This design was run with a modified .lib file in place of the original IHP SG13G2 PDK's. Gate delays, capacitances and power were changed (see the excerpt below), so these are not the results of the original IHP SG13G2. The PDK's .lef, .gds and wire RC files are unchanged.

## config.mk

```make
export PLATFORM = ihp-sg13g2
export DESIGN_NAME = bcd_down_counter_timer
export DESIGN_NICKNAME = d
export VERILOG_FILES = /design/src/rtl/bcd_down_counter_timer.sv
export SDC_FILE = /design/constraint.sdc
export NUM_CORES = 1
export LEC_CHECK = 0
export BUFFER_PORTS_ARGS = -buffer_cell sg13g2_buf_2
export CORE_AREA = 20 20 83 86
export DETAILED_ROUTE_END_ITERATION = 10
export DIE_AREA = 0 0 103 106
export LIB_FILES = /design/modified/sg13g2_stdcell_typ_1p20V_25C.lib
export PLACE_DENSITY = 0.64
export REMOVE_ABC_BUFFERS = 1
export SLEW_MARGIN = 10
export SYNTH_ARGS = -nofsm -noshare
export SYNTH_HDL_FRONTEND = slang
export SYNTH_SLANG_ARGS = --single-unit
```

## constraint.sdc

```tcl
create_clock -name clk -period 1.2 [get_ports clk]
set_input_delay 0 -clock clk [delete_from_list [all_inputs] [get_ports clk]]
set_output_delay 0 -clock clk [all_outputs]
set_load 0.01 [all_outputs]
```

## src/rtl/bcd_down_counter_timer.sv

```systemverilog
// Multi-digit BCD countdown timer: loads a decimal preset, then counts down one
// unit per qualified tick with digit-wise borrow, stopping at zero with a done pulse.
module bcd_down_counter_timer #(
  parameter int unsigned DIGITS = 2
) (
  input  logic                  clk,
  input  logic                  reset,
  input  logic                  clear,
  input  logic                  load,
  input  logic [4*DIGITS-1:0]   load_val,
  input  logic                  start,
  input  logic                  pause,
  input  logic                  tick,
  output logic [4*DIGITS-1:0]   count,
  output logic                  running,
  output logic                  zero,
  output logic                  done,
  output logic                  load_err
);

  typedef enum logic [1:0] {IDLE, RUN, PAUSED, DONE} state_t;

  state_t              state, state_nx;
  logic [4*DIGITS-1:0] count_nx;
  logic [4*DIGITS-1:0] dec;
  logic                done_nx, err_nx;
  logic                val_ok, borrow, count_nz;

  always_comb begin
    val_ok = 1'b1;
    for (int unsigned i = 0; i < DIGITS; i++)
      if (load_val[4*i +: 4] > 4'd9) val_ok = 1'b0;
  end

  // Borrow ripples upward and stops at the first nonzero digit.
  always_comb begin
    dec    = count;
    borrow = 1'b1;
    for (int unsigned i = 0; i < DIGITS; i++) begin
      if (borrow) begin
        if (count[4*i +: 4] == 4'd0) begin
          dec[4*i +: 4] = 4'd9;
        end else begin
          dec[4*i +: 4] = count[4*i +: 4] - 4'd1;
          borrow        = 1'b0;
        end
      end
    end
  end

  assign count_nz = (count != '0);

  // Priority: clear, load (not in RUN), pause, start (not in RUN), tick.
  // A load or start that is meaningless in RUN falls through to lower inputs.
  always_comb begin
    state_nx = state;
    count_nx = count;
    done_nx  = 1'b0;
    err_nx   = 1'b0;
    if (clear) begin
      count_nx = '0;
      state_nx = IDLE;
    end else if (load && state != RUN) begin
      if (val_ok) begin
        count_nx = load_val;
        if (state == DONE) state_nx = IDLE;
      end else begin
        err_nx = 1'b1;
      end
    end else if (pause) begin
      if (state == RUN) state_nx = PAUSED;
    end else if (start && state != RUN) begin
      if ((state == IDLE || state == PAUSED) && count_nz) state_nx = RUN;
    end else if (tick && state == RUN) begin
      count_nx = dec;
      if (dec == '0) begin
        state_nx = DONE;
        done_nx  = 1'b1;
      end
    end
  end

  always_ff @(posedge clk or negedge reset) begin
    if (!reset) begin
      state    <= IDLE;
      count    <= '0;
      done     <= 1'b0;
      load_err <= 1'b0;
    end else begin
      state    <= state_nx;
      count    <= count_nx;
      done     <= done_nx;
      load_err <= err_nx;
    end
  end

  assign running = (state == RUN);
  assign zero    = ~count_nz;

endmodule

```

## ihp-sg13g2_excerpts/config.mk

```make
# Some lines of ihp-sg13g2/config.mk
# A value set with ?= is a default, which the design's own settings replace.
export DONT_USE_CELLS += \
sg13g2_lgcp_1 \
sg13g2_sighold \
sg13g2_slgcp_1 \
sg13g2_dfrbp_2
export IO_PLACER_V ?= Metal2
export IO_PLACER_H ?= Metal3
export CORE_MARGIN ?= 17.5
export PLACE_DENSITY ?= 0.65
export MIN_ROUTING_LAYER    ?= Metal2
export MAX_ROUTING_LAYER    ?= Metal5
```

## ihp-sg13g2_excerpts/tech.lef

```lef
# Some lines of ihp-sg13g2/lef/sg13g2_tech.lef
LAYER Metal2
  TYPE ROUTING ;
  DIRECTION VERTICAL ;
  PITCH 0.48 ;
  WIDTH 0.20 ;
END Metal2
LAYER Metal3
  TYPE ROUTING ;
  DIRECTION HORIZONTAL ;
  PITCH 0.42 ;
  WIDTH 0.20 ;
END Metal3
LAYER Metal4
  TYPE ROUTING ;
  DIRECTION VERTICAL ;
  PITCH 0.48 ;
  WIDTH 0.20 ;
END Metal4
LAYER Metal5
  TYPE ROUTING ;
  DIRECTION HORIZONTAL ;
  PITCH 0.42 ;
  WIDTH 0.20 ;
END Metal5
# Some lines of ihp-sg13g2/lef/sg13g2_stdcell.lef
SITE CoreSite
  CLASS CORE ;
  SIZE 0.48 BY 3.78 ;
END CoreSite
```

## ihp-sg13g2_excerpts/setRC.tcl

```tcl
# Some lines of ihp-sg13g2/setRC.tcl
# Resistance in kohm and capacitance in pF, per um of wire. Final timing uses extracted values instead.
set_layer_rc -layer Metal2 -resistance 2.53519E-03 -capacitance 1.69121E-04
set_layer_rc -layer Metal3 -resistance 1.54329E-03 -capacitance 1.82832E-04
set_layer_rc -layer Metal4 -resistance 6.31424E-04 -capacitance 1.66454E-04
set_layer_rc -layer Metal5 -resistance 6.84051E-04 -capacitance 8.57431E-05
set_wire_rc -signal -resistance 2.07259E-03 -capacitance 1.73072E-04
set_wire_rc -clock -resistance 2.48603E-03 -capacitance 1.44812E-04
```

## ihp-sg13g2_excerpts/modified/cells.lib

```liberty
/* Modified .lib (not the original IHP SG13G2 values) */
/* An excerpt, not the whole library; the values are the modified ones that the flow read. Cells:
   for some kinds of gate, the type with the most total area after synthesis of the first run. It
   also covers part of the worst setup path after synthesis of the first run. Some of that path's
   arcs have their delay table, with only the index points near the path's slews and loads. Of an
   arc's conditions, only those that set its delay on the path are kept. Further tables are
   examples, with their first few index points only. Other cells, attributes and tables are omitted.
   */
/* /design/modified/sg13g2_stdcell_typ_1p20V_25C.lib (modified) */
library (sg13g2_stdcell_typ_1p20V_25C) {
  delay_model : table_lookup;
  capacitive_load_unit (1,pf);
  leakage_power_unit : "1pW";
  time_unit : "1ns";
  voltage_unit : "1V";
  nom_voltage : 1.2;
  power_lut_template (POWER_7x7ds1) {
    variable_1 : input_transition_time;
    variable_2 : total_output_net_capacitance;
  }
  lu_table_template (TIMING_DELAY_7x7ds1) {
    variable_1 : input_net_transition;
    variable_2 : total_output_net_capacitance;
  }
  power_lut_template (passive_POWER_7x1ds1) {
    variable_1 : input_transition_time;
  }
  cell (sg13g2_a22oi_1) {
    area : 10.8486;
    cell_leakage_power : 79.153;
    pin (Y) {
      direction : "output";
      function : "!((A1*A2)+(B1*B2))";
      timing () {
        related_pin : "A1";
        timing_sense : negative_unate;
        timing_type : combinational;
        cell_rise (TIMING_DELAY_7x7ds1) {
          index_1 ("0.0186, 0.0966, 0.174");
          index_2 ("0.001, 0.0234");
          values ( \
            "0.0405565, 0.139162", \
            "0.061521, 0.164142", \
            "0.0739879, 0.184934" \
          );
        }
      }
    }
    pin (A1) {
      direction : "input";
      capacitance : 0.00282429;
    }
    pin (A2) {
      direction : "input";
      capacitance : 0.00281708;
    }
    pin (B1) {
      direction : "input";
      capacitance : 0.00276446;
    }
    pin (B2) {
      direction : "input";
      capacitance : 0.002744;
    }
  }
  cell (sg13g2_and2_1) {
    area : 9.072;
    cell_leakage_power : 138.986;
    pin (X) {
      direction : "output";
      function : "(A*B)";
      timing () {
        related_pin : "A";
        timing_sense : positive_unate;
        timing_type : combinational;
        cell_rise (TIMING_DELAY_7x7ds1) {
          index_1 ("0.0186, 0.0966");
          index_2 ("0.001, 0.0234, 0.039");
          values ( \
            "0.0596677, 0.121574, 0.160907", \
            "0.0886385, 0.151421, 0.190685" \
          );
        }
      }
    }
    pin (A) {
      direction : "input";
      capacitance : 0.0020849;
    }
    pin (B) {
      direction : "input";
      capacitance : 0.00207962;
    }
  }
  cell (sg13g2_buf_8) {
    area : 23.5872;
    cell_leakage_power : 588.787;
    pin (X) {
      direction : "output";
      function : "A";
      timing () {
        related_pin : "A";
        timing_sense : positive_unate;
        timing_type : combinational;
        cell_rise (TIMING_DELAY_7x7ds1) {
          index_1 ("0.0186, 0.0966");
          index_2 ("0.001, 0.1872");
          values ( \
            "0.064251, 0.148018", \
            "0.10773, 0.192849" \
          );
        }
      }
    }
    pin (A) {
      direction : "input";
      capacitance : 0.00796618;
    }
  }
  cell (sg13g2_dfrbpq_1) {
    area : 48.9888;
    cell_leakage_power : 382.887;
    pin (Q) {
      direction : "output";
      function : "IQ";
      timing () {
        related_pin : "CLK";
        timing_sense : non_unate;
        timing_type : rising_edge;
        cell_fall (TIMING_DELAY_7x7ds1) {
          index_1 ("0.0186, 0.0966, 0.174");
          index_2 ("0.001, 0.0234");
          values ( \
            "0.109542, 0.148474", \
            "0.136245, 0.175266", \
            "0.154196, 0.193196" \
          );
        }
      }
    }
    pin (CLK) {
      direction : "input";
      capacitance : 0.00290816;
      internal_power () {
        rise_power (passive_POWER_7x1ds1) {
          index_1 ("0.0186, 0.0966, 0.174");
          values ( \
            "0.0119305, 0.0115133, 0.0115419" \
          );
        }
      }
    }
    pin (D) {
      direction : "input";
      capacitance : 0.0014906;
    }
    pin (RESET_B) {
      direction : "input";
      capacitance : 0.00534099;
    }
    ff (IQ,IQN) {
      clear : "RESET_B'";
      clocked_on : "CLK";
      next_state : "D";
    }
  }
  cell (sg13g2_inv_1) {
    area : 5.4432;
    cell_leakage_power : 29.6115;
    pin (Y) {
      direction : "output";
      function : "!(A)";
      timing () {
        related_pin : "A";
        timing_sense : negative_unate;
        timing_type : combinational;
        cell_rise (TIMING_DELAY_7x7ds1) {
          index_1 ("0.0186, 0.0966, 0.174");
          index_2 ("0.001, 0.0234, 0.039");
          values ( \
            "0.0176856, 0.0730113, 0.110198", \
            "0.0342567, 0.109546, 0.148214", \
            "0.042535, 0.138486, 0.181664" \
          );
        }
      }
    }
    pin (A) {
      direction : "input";
      capacitance : 0.0025807;
    }
  }
  cell (sg13g2_nand3_1) {
    area : 9.072;
    cell_leakage_power : 54.9264;
    pin (Y) {
      direction : "output";
      function : "!(A*B*C)";
      timing () {
        related_pin : "B";
        timing_sense : negative_unate;
        timing_type : combinational;
        cell_fall (TIMING_DELAY_7x7ds1) {
          index_1 ("0.0186, 0.0966, 0.174");
          index_2 ("0.001, 0.0234");
          values ( \
            "0.0522485, 0.18487", \
            "0.0777149, 0.218604", \
            "0.0945082, 0.249519" \
          );
        }
      }
    }
    pin (A) {
      direction : "input";
      capacitance : 0.00233261;
    }
    pin (B) {
      direction : "input";
      capacitance : 0.00243769;
    }
    pin (C) {
      direction : "input";
      capacitance : 0.00241313;
    }
  }
  cell (sg13g2_nor2_1) {
    area : 7.2576;
    cell_leakage_power : 78.7773;
    pin (Y) {
      direction : "output";
      function : "!(A+B)";
      internal_power () {
        related_pin : "B";
        rise_power (POWER_7x7ds1) {
          index_1 ("0.0186, 0.0966, 0.174");
          index_2 ("0.001, 0.0234");
          values ( \
            "0.0029629, 0.00351708", \
            "0.00285225, 0.00318111", \
            "0.00305664, 0.00315177" \
          );
        }
      }
    }
    pin (A) {
      direction : "input";
      capacitance : 0.00276702;
    }
    pin (B) {
      direction : "input";
      capacitance : 0.00265634;
    }
  }
  cell (sg13g2_nor4_2) {
    area : 21.7728;
    pin (Y) {
      direction : "output";
      function : "!(A+B+C+D)";
      timing () {
        related_pin : "C";
        timing_sense : negative_unate;
        timing_type : combinational;
        cell_rise (TIMING_DELAY_7x7ds1) {
          index_1 ("0.0186, 0.0966, 0.174");
          index_2 ("0.001, 0.0468");
          values ( \
            "0.113447, 0.454467", \
            "0.142805, 0.48686", \
            "0.162539, 0.516977" \
          );
        }
      }
    }
    pin (A) {
      direction : "input";
      capacitance : 0.00524058;
    }
    pin (B) {
      direction : "input";
      capacitance : 0.00520262;
    }
    pin (C) {
      direction : "input";
      capacitance : 0.00516157;
    }
    pin (D) {
      direction : "input";
      capacitance : 0.00503591;
    }
  }
  cell (sg13g2_o21ai_1) {
    area : 9.072;
    cell_leakage_power : 79.7832;
    pin (Y) {
      direction : "output";
      function : "!((A1+A2)*B1)";
      timing () {
        related_pin : "B1";
        timing_sense : negative_unate;
        timing_type : combinational;
        when : "(!A1 * A2)";
        cell_rise (TIMING_DELAY_7x7ds1) {
          index_1 ("0.0186, 0.0966, 0.174");
          index_2 ("0.001, 0.0234");
          values ( \
            "0.0191342, 0.07582", \
            "0.0364942, 0.107497", \
            "0.045634, 0.133918" \
          );
        }
      }
      internal_power () {
        related_pin : "B1";
        rise_power (POWER_7x7ds1) {
          index_1 ("0.0186, 0.0966");
          index_2 ("0.001, 0.0234");
          values ( \
            "0.00222672, 0.00290197", \
            "0.00202507, 0.00259164" \
          );
        }
      }
    }
    pin (A1) {
      direction : "input";
      capacitance : 0.00246123;
    }
    pin (A2) {
      direction : "input";
      capacitance : 0.00243864;
    }
    pin (B1) {
      direction : "input";
      capacitance : 0.00234303;
    }
  }
  cell (sg13g2_or4_1) {
    area : 14.5152;
    cell_leakage_power : 88.1174;
    pin (X) {
      direction : "output";
      function : "(A+B+C+D)";
      timing () {
        related_pin : "C";
        timing_sense : positive_unate;
        timing_type : combinational;
        cell_rise (TIMING_DELAY_7x7ds1) {
          index_1 ("0.174, 0.3294, 0.6408");
          index_2 ("0.001, 0.0234, 0.039");
          values ( \
            "0.0915566, 0.14055, 0.171521", \
            "0.118318, 0.169376, 0.200378", \
            "0.15492, 0.211362, 0.241607" \
          );
        }
      }
    }
    pin (A) {
      direction : "input";
      capacitance : 0.00258785;
    }
    pin (B) {
      direction : "input";
      capacitance : 0.00249715;
    }
    pin (C) {
      direction : "input";
      capacitance : 0.00246439;
    }
    pin (D) {
      direction : "input";
      capacitance : 0.00238229;
    }
  }
  cell (sg13g2_xnor2_1) {
    area : 14.5152;
    cell_leakage_power : 155.814;
    pin (Y) {
      direction : "output";
      function : "!(A^B)";
      timing () {
        related_pin : "A";
        timing_sense : non_unate;
        timing_type : combinational;
        cell_rise (TIMING_DELAY_7x7ds1) {
          index_1 ("0.0186, 0.0966");
          index_2 ("0.001, 0.0234");
          values ( \
            "0.0538521, 0.184551", \
            "0.0811184, 0.216397" \
          );
        }
      }
    }
    pin (A) {
      direction : "input";
      capacitance : 0.00449743;
    }
    pin (B) {
      direction : "input";
      capacitance : 0.00407065;
    }
  }
}
```

Results with the modified .lib:
# Cells and area after synthesis of the first run, for the excerpt's cell types
# cell count area_um2
set synth_cell_usage {}
lappend synth_cell_usage {dfrbpq_1 12 587.9}
lappend synth_cell_usage {o21ai_1 21 190.5}
lappend synth_cell_usage {nor2_1 11 79.8}
lappend synth_cell_usage {a22oi_1 7 75.9}
lappend synth_cell_usage {inv_1 8 43.5}
lappend synth_cell_usage {or4_1 2 29.0}
lappend synth_cell_usage {and2_1 3 27.2}
lappend synth_cell_usage {buf_8 1 23.6}
lappend synth_cell_usage {nor4_2 1 21.8}
lappend synth_cell_usage {nand3_1 2 18.1}
lappend synth_cell_usage {xnor2_1 1 14.5}
lappend synth_cell_usage {{types not in the excerpt (19)} 34 372.0}
lappend synth_cell_usage {{all cells} 103 1483.9}

# Worst setup path after synthesis of the first run, arc by arc
# OpenSTA, ideal clock, no wires.
dict set report synth_path_start {
  path_kind {flip-flop to flip-flop}
  launch_clk_at_ns 0.0000
}
# cell arc edge_in_out input_slew_ns load_pF arc_delay_ns
set synth_arcs {}
lappend synth_arcs {dfrbpq_1 CLK->Q rise->fall 0.0000 0.0230 0.1413}
lappend synth_arcs {or4_1 A->X fall->fall 0.0550 0.0144 0.1777}
lappend synth_arcs {nor4_2 C->Y fall->rise 0.0556 0.0152 0.2337}
lappend synth_arcs {or4_1 C->X rise->rise 0.2350 0.0025 0.1054}
lappend synth_arcs {nand3_1 B->Y rise->fall 0.0211 0.0023 0.0606}
lappend synth_arcs {o21ai_1 B1->Y fall->rise 0.0532 0.0015 0.0282}
dict set report synth_path_end {
  t_arrival_ns 0.7470
  t_required_ns 1.1134
  slack_ns 0.3663
}

Results with the modified .lib:
==> results of run 1 <==
==> power breakdown <==
part | switching [W] | internal [W] | total (W)
Sequential | 0.0000295 | 0.000631 | 0.000660
Combinational | 0.000117 | 0.000155 | 0.000272
Clock | 0.0000855 | 0.0000678 | 0.000153
==> cells by family after synthesis <==
group	synth area share
DFF	0.396
xor gates and xnor gates	0.00978
AOI/OAI and AO/OA	0.253
and+or+nand+nor	0.274
buffers and inverters	0.0672
==> registers in the layout, summed over array words and instances (netlist names) <==
signal / cells
done: 1
count: 8
state: 2
load_err: 1
==> through the flow <==
step	utilization	std cells	setup WS, ns	hold slack (ns)
floorplan	-	99	0.367	0.0399
global placement	0.450	130	0.313	0.155
detailed placement	0.450	130	0.306	0.158
CTS	0.505	144	0.175	0.0300
global route	0.505	144	0.100	0.0429
finish	0.505	144	0.165	0.0425
==> metal layers <==
metal,track usage,routed length (um),up-vias
Metal1,-,-,467
Metal2,0.122,1800,395
Metal4,0.00552,237,0
Metal3,0.0681,1500,32
Metal5,0,0,-
==> worst max-delay path, stage by stage <==
cell	delay, ns
dlygate4sd3_1	0.41
buf_2	0.10
o21ai_1	0.10
and4_1	0.19
nor3_2	0.06
buf_1	0.16
o21ai_1	0.10
o21ai_1	0.04
==> cell usage in the layout (no fill, tap or decap) <==
cell | netlist | routed
buf_2 | 2 | 29
o21ai_1 | 21 | 21
dfrbpq_1 | 12 | 12
nor2_1 | 11 | 11
dlygate4sd3_1 | 0 | 11
inv_1 | 8 | 8
a22oi_1 | 7 | 7
a21oi_1 | 6 | 6
buf_1 | 0 | 5
nor2b_1 | 4 | 4
and2_1 | 3 | 3
nor3_1 | 3 | 3
or4_1 | 2 | 2
nor3_2 | 2 | 2
nor4_1 | 2 | 2
a21o_1 | 2 | 2
nand3_1 | 2 | 2
a221oi_1 | 2 | 2
or2_1 | 1 | 1
nor4_2 | 1 | 1
nand2b_2 | 1 | 1
nand3b_1 | 1 | 1
nor2_2 | 1 | 1
nand4_1 | 1 | 1
xnor2_1 | 1 | 1
and4_1 | 1 | 1
nand2_1 | 1 | 1
nand2b_1 | 1 | 1
or3_1 | 1 | 1
or2_2 | 1 | 1
==> cell usage after synthesis (3+ instances only) <==
cell type / count / share of area
inv_1: 8 / 0.029
a22oi_1: 7 / 0.051
nor2_1: 11 / 0.054
and2_1: 3 / 0.018
nor2b_1: 4 / 0.024
dfrbpq_1: 12 / 0.40
a21oi_1: 6 / 0.037
o21ai_1: 21 / 0.13
nor3_1: 3 / 0.018
==> area by class of cell <==
cell class / instances / area [sq um]
fill: 223 / 1870
multi-input combinational: 79 / 797
sequential: 12 / 588
timing repair buffer: 42 / 452
inverter: 8 / 43.5
clock buffer: 3 / 27.2
==> worst min-delay path by stage <==
stage / startpoint / endpoint / slack [ns]
2_1_floorplan: clear / state[0] / 0.04
3_3_place_gp: clear / state[0] / 0.15
3_5_place_dp: clear / state[0] / 0.16
4_1_cts: pause / state[0] / 0.03
5_1_grt: pause / state[0] / 0.04
6_report: pause / state[0] / 0.04
==> impl_metrics.ini, run 1 <==
[sta]
finalSetupTns_ns = 0
rsz0062_at_grt = no
layout_worst_path_cycle_share = 0.862
fin_skew_ns = 0.00180
max_freq_ghz = 0.966
slew_violations = 0
tightestPinTransition_ns = 0.327
layout_min_cycle_time_ns = 1.03
drv_fanout = 0
timing_hold_violations_final = 0
setup_viol = 0
relSlewSlack = 0.870

[power_and_ir_drop]
p_per_area_nw_per_um2 = 569
fin_total_pwr_w = 0.00109
ir_drop_uv = 3290
leakagePower_nw = 73.8

[place]
placed_area_sq_um = 1700
io_buffers = 26
gp_congestion = 0.509
dp_hpwl_um = 2770

[drt]
wl_per_cell_um = 24.5
final_antenna_net_count = 0
routed_wl_um = 3530
num_vias = 894
drc = 0
dr.pass1.iters = 4
drt-initial-drc-count = 87
viasPerCell = 6.21

[cts]
cts_buffers = 3
clkLatencyLatePin_ns = 0.20
cts_max_level = 1
cts_tree = built
cts_sinks = 12
cts.path.max_buffers = 2
clockRootBuffer = buf_2
path_clk_slew_ns = 0.08
postCtsSetupBuffers = 0
post_cts_resized = 0
ctsHoldBuffers = 11

[critical_path]
worstSetupStartpointType = input pin
reg2reg_from = count[2]
rrSetupSlack_ns = 0.28
cp.required_ns = 1.32
r2r-end = state[0]
arrival_ns = 1.16
critical_path.max_fanout = 8
crit_type = in -> reg
cp-end-kind = flip-flop
endpoint = count[2]
startpoint = load_val[5]
r2r_cells = 5

[floorplanning]
die_height_um = 106
die_w_um = 103
std_cell_rows = 16
fp.dieArea_sq_um = 10900
core_area_sq_um = 3770
io_pins = 27
start_util = 0.393
tapCellCount = 0

[cells_and_area]
design_area_sq_um = 1910
drive_gt1_frac = 0.243
finalNetCount = 161
area_growth_pct = 28.5
diodes = 0

[global_routing]
grt_use_total = 0.0467
grt_pass1_vias = 907
grt-ovfl-total = 0
grt_pass1_wl_um = 5530
antenna_found_initial = 0
grt_max_degree = 9

[status]
run_status = completed

[min_path]
hold_depth = 3
hold_class = in -> reg

[synth]
syn-cell-area_sq_um = 1480
yosysWarnings = 1
ys.flop_type = dfrbpq_1
syn_avg_cell_area_sq_um = 14.4
syn-instance-count = 103
netlist-cell-type-count = 30
ys_seq_elements = 12
synth-seq-area-share = 0.396

[job]
maxCapViolCount = 0
Note: power is estimated with default switching activity, not from simulation.
==> run 2, diff against run 1 <==
==> constraint.sdc (replaced) <==
create_clock -name clk -period 1.2 [get_ports clk]
set_input_delay 0.24 -clock clk [delete_from_list [all_inputs] [get_ports clk]]
set_output_delay 0.24 -clock clk [all_outputs]
set_load 0.01 [all_outputs]
Results with the modified .lib:
==> run 2 against run 1 <==
Against the previous run:
- clock-buffer cell count unchanged
- combinational power about the same
- sequential power about the same
- die area unchanged
- highest routed layer unchanged
- maximum frequency decreased by 11%
- register-to-register slack got worse by 0.08 ns
==> impl_metrics.ini, run 2 (synthesized netlist as in run 1, its figures left out) <==
[drt]
viasPerCell = 6.17
drc = 0
routed_wl_um = 3320
num_vias = 876
dr.pass1.iters = 4
final_antenna_net_count = 0
wl_per_cell_um = 23.4
drt-initial-drc-count = 67

[cts]
cts_sinks = 12
cts_max_level = 1
path_clk_slew_ns = 0.08
clkLatencyLatePin_ns = 0.19
cts_buffers = 3
cts.path.max_buffers = 2
clockRootBuffer = buf_2
ctsHoldBuffers = 0
cts_tree = built

[sta]
max_freq_ghz = 0.862
setup_viol = 0
layout_min_cycle_time_ns = 1.16
fin_skew_ns = 0.00423
rsz0062_at_grt = yes
layout_worst_path_cycle_share = 0.966
tightestPinTransition_ns = 0.334
relSlewSlack = 0.867
drv_fanout = 0
timing_hold_violations_final = 0
finalSetupTns_ns = 0
slew_violations = 0

[floorplanning]
fp.dieArea_sq_um = 10900
die_w_um = 103
start_util = 0.393
tapCellCount = 0
die_height_um = 106
std_cell_rows = 16
core_area_sq_um = 3770
io_pins = 27

[power_and_ir_drop]
ir_drop_uv = 2130
p_per_area_nw_per_um2 = 600
pwr-share-seq = 0.612
power.share.clock = 0.135
switchingPower_w = 0.000228
leakagePower_nw = 71.0
combPwrFrac = 0.253
switching_share = 0.211
internal_power_w = 0.000854

[critical_path]
crit_type = reg -> out
worst_path_largest_cell_delay_ns = 0.23
r2r_cells = 6
worstSetupStartpointType = flip-flop
critical_path.max_fanout = 4
arrival_ns = 0.92
rrSetupSlack_ns = 0.20
critPathSlowestCell = nor4_2
cp.required_ns = 0.96
path_cells = or4_1, nor4_2, buf_2
cp-end-kind = output port

[job]
maxCapViolCount = 0

[cells_and_area]
regMostFlops = count
drive_gt1_frac = 0.282
design_area_sq_um = 1800
area_growth_pct = 21.4
seq_area_sq_um = 593
final_cell_mix = buf_2 (31), o21ai_1 (21), buf_1 (12)
diodes = 0
largest_reg_flops = 8
multi_input_area_sq_um = 797
reg.largest.list = count: 8 flops, state: 2 flops
final_common_cell = buf_2
fin_cells = 142
finalNetCount = 159
fillers = 260

[global_routing]
grt_use_total = 0.0427
antenna_found_initial = 0
grt_pass1_wl_um = 5130
grt_pass1_vias = 860
grt-ovfl-total = 0
grt_max_degree = 9

[min_path]
hold_class = in -> reg
hold_depth = 3

[place]
gp_congestion = 0.507
dp_hpwl_um = 2650
placed_area_sq_um = 1700
io_buffers = 26
dpl.cell_count = 129

[status]
run_status = completed
run 2: critical path, delay by kind of cell (launching register included):
family        cells  cell delay [ns]
buf+inv           1             0.17
flops             1             0.15
simple gates      2             0.40
run 2: what timing repair did:
item / CTS / global route
pin swaps: 1 / 2
setup endpoints to repair: 1 / 1
resized for setup: 0 / 3
setup buffers: 0 / 10
run 2: final cells by class:
| class | instances | share of cell area |
|---|---|---|
| inverters | 8 | 0.0242 |
| repair buffers | 40 | 0.189 |
| multi-input cells | 79 | 0.442 |
| flip-flops and latches | 12 | 0.329 |
| clock buffers | 3 | 0.0151 |
run 2: metal layers:
layer   wire, um  track usage  vias to the layer above  share of wire
Metal4        92            0                        0          0.028
Metal5         0            0                        -              0
Metal1         -            -                      460              -
Metal3      1460       0.0681                       26           0.44
Metal2      1770        0.109                      390           0.53
run 2: worst paths after layout:
path                                 end        start
worst max register to register  state[0]     count[2]
max in group asynchronous       state[0]        reset
worst min-delay path            count[4]  load_val[4]
worst min register to register  count[7]     count[7]
min in group asynchronous       count[0]        reset
worst max-delay path                zero     count[1]
run 2: through the flow:
stage                     power, W  worst slack [ns]  hold WS (ns)   util
after detailed placement  0.000916             0.111         0.216  0.450
after global routing       0.00113           -0.0378         0.198  0.477
after global placement    0.000915             0.158         0.219  0.450
after CTS                  0.00106           0.00568         0.213  0.457
final                      0.00108            0.0406         0.220  0.477
after floorplan           0.000807             0.355         0.215      -
run 2: power by group through the flow:
stage | registers (W) | logic, W | clock network, W
after floorplan | 0.000674 | 0.000132 | 0
after global placement | 0.000674 | 0.000241 | 0
after detailed placement | 0.000676 | 0.000241 | 0
after CTS | 0.000662 | 0.000241 | 0.000152
after global routing | 0.000665 | 0.000297 | 0.000173
final | 0.000662 | 0.000273 | 0.000146
==> run 3, diff against run 2 <==
Settings changed: ABC_AREA set to 1, PLACE_DENSITY 0.64 to 0.65.
Results with the modified .lib:
==> run 3 against run 2 <==
Against the previous run:
- clock power is 6% higher
- first-iteration DRC count is 9.0% higher
- combinational power grew to 4.0 times the previous value
- via count is 2.6% higher
- sequential cell count stayed put
- critical path depth is 4 higher
- global-route usage is 0.32 points higher
- critical path type unchanged
- largest cell class unchanged
==> impl_metrics.ini, run 3 <==
[status]
run_status = completed

[power_and_ir_drop]
leakagePower_nw = 69.5
fin_total_pwr_w = 0.00215
ir_drop_uv = 6200
p_per_area_nw_per_um2 = 1140

[drt]
wl_metal2_um = 1960
wl_per_cell_um = 22.4
viasPerCell = 5.65
dr.pass1.iters = 4
routed_wl_um = 3560
final_antenna_net_count = 0
wl_metal4_um = 114
drt-initial-drc-count = 73
num_vias = 899
wl_metal3_um = 1480
drc = 0

[synth]
yosysMostFrequentCell = inv_1
netlist-cell-type-count = 21
syn-cell-area_sq_um = 1520
ys_seq_elements = 12
synth_common_cells = inv_1 (20), nand2_1 (15), o21ai_1 (14), dfrbpq_1 (12), nand3_1 (11)
netlist_top_cells_area = dfrbpq_1 (39%), o21ai_1 (8.3%), inv_1 (7.2%), nand2_1 (7.2%), nand3_1 (6.6%)
synth-seq-area-share = 0.386
yosysWarnings = 1
syn_avg_cell_area_sq_um = 13.1
ys.flop_type = dfrbpq_1
synth.top_cell.area_share = 0.386
yosysTopAreaCell = dfrbpq_1
syn-instance-count = 116

[place]
placed_area_sq_um = 1760
dpl.cell_count = 146
gp_congestion = 0.490
io_buffers = 26
dp_hpwl_um = 2870

[cells_and_area]
multi_input_area_sq_um = 738
regMostFlops = count
fin_cells = 159
fillers = 249
seq_area_sq_um = 593
utilization = 0.499
reg.largest.list = count: 8 flops, state: 2 flops
design_area_sq_um = 1880
finalNetCount = 176
drive_gt1_frac = 0.302
final_common_cell = buf_2
diodes = 0
area_growth_pct = 23.6
final_cell_mix = buf_2 (29), inv_1 (19), nand2_1 (15), buf_1 (15), o21ai_1 (14)
largest_reg_flops = 8

[cts]
cts_max_level = 1
cts_buffers = 3
cts.path.max_buffers = 2
ctsHoldBuffers = 0
clkLatencyLatePin_ns = 0.20
cts_sinks = 12
clockRootBuffer = buf_2
path_clk_slew_ns = 0.09
cts_tree = built

[floorplanning]
tapCellCount = 0
std_cell_rows = 16
die_height_um = 106
fp.dieArea_sq_um = 10900
start_util = 0.403
die_w_um = 103
io_pins = 27
core_area_sq_um = 3770

[critical_path]
worstSetupStartpointType = flip-flop
r2r_cells = 11
critical_path.max_fanout = 3
r2r-end = state[1]
rrSetupSlack_ns = 0.13
crit_type = reg -> out
reg2reg_from = count[1]
cp-end-kind = output port
cp.required_ns = 0.96
arrival_ns = 0.91

[sta]
tightestPinTransition_ns = 0.187
rsz0062_at_grt = yes
drv_fanout = 0
slew_violations = 0
fin_skew_ns = 0.000680
max_freq_ghz = 0.867
relSlewSlack = 0.925
timing_hold_violations_final = 0
setup_viol = 0
layout_worst_path_cycle_share = 0.961
layout_min_cycle_time_ns = 1.15
finalSetupTns_ns = 0

[job]
maxCapViolCount = 0

[global_routing]
antenna_found_initial = 0
grt_use_total = 0.0459
grt_pass1_wl_um = 5510
grt_max_degree = 9
grt_pass1_vias = 871
grt-ovfl-total = 0

[min_path]
min_to = count[6]
hold_depth = 3
hold_class = in -> reg
hold_path_startpoint = load_val[6]
## run 3: cell types whose count changed in the layout (fill, tap and decap cells not counted), sizes merged, moves of 3 or more
| cell | delta |
|---|---|
| nor2b | -4 |
| nand4 | +3 |
| nor3 | -5 |
| nor2 | -9 |
| nand2 | +18 |
| xnor2 | +3 |
| inv | +17 |
| nand3 | +9 |
| nor4 | -3 |
| o21ai | -7 |
## run 3: kinds of logic (layout without fill, tap and decap cells)
kind of cell | after synthesis | count (layout) | synth area share
buffers and inverters | 27 | 70 | 0.131
AO/OA/AOI/OAI | 27 | 27 | 0.176
flip-flops | 12 | 12 | 0.386
AND/OR/NAND/NOR | 46 | 46 | 0.268
XOR/XNOR | 4 | 4 | 0.0381
## run 3: timing repair
action,in CTS,in global routing
setup endpoints to repair,1,1
resized for setup,4,2
pin swaps,1,2
setup buffers,5,5
## run 3: worst max path at each step
stage                        start  endpoint  slack, ns
after floorplan           count[0]      zero       0.32
after global placement        load  count[6]       0.20
after detailed placement      load  count[5]       0.17
after CTS                 count[0]      zero      0.007
after global routing      count[1]      zero      -0.04
final                     count[1]      zero       0.05
## run 3: per-layer routing
layer,GRT usage,share of wire
Metal5,0,0
Metal4,0,0.032
Metal3,0.0652,0.42
Metal2,0.128,0.55
## run 3: stage by stage
step / setup WS [ns] / hold slack (ns)
final: 0.0463 / 0.212
after detailed placement: 0.170 / 0.218
after global routing: -0.0445 / 0.197
after floorplan: 0.319 / 0.199
after global placement: 0.199 / 0.210
after CTS: 0.00708 / 0.204
## run 3: layout make-up
class | count | share of cell area
clock buffers | 3 | 0.0145
inverters | 25 | 0.0820
flip-flops and latches | 12 | 0.315
repair buffers | 42 | 0.196
multi-input cells | 77 | 0.392
## run 3: worst max-delay path, stage by stage (launching register included)
cell	delay [ns]
dfrbpq_2	0.15
or2_2	0.11
inv_4	0.02
nand3_1	0.10
inv_2	0.04
nand4_1	0.15
inv_2	0.06
buf_8	0.08
## run 3: where the power goes
part / switching, W / internal [W] / total [W]
Combinational: 0.000500 / 0.000594 / 0.00109
Sequential: 0.0000833 / 0.000815 / 0.000898
Clock: 0.0000874 / 0.0000679 / 0.000155
Total: 0.000670 / 0.00148 / 0.00215
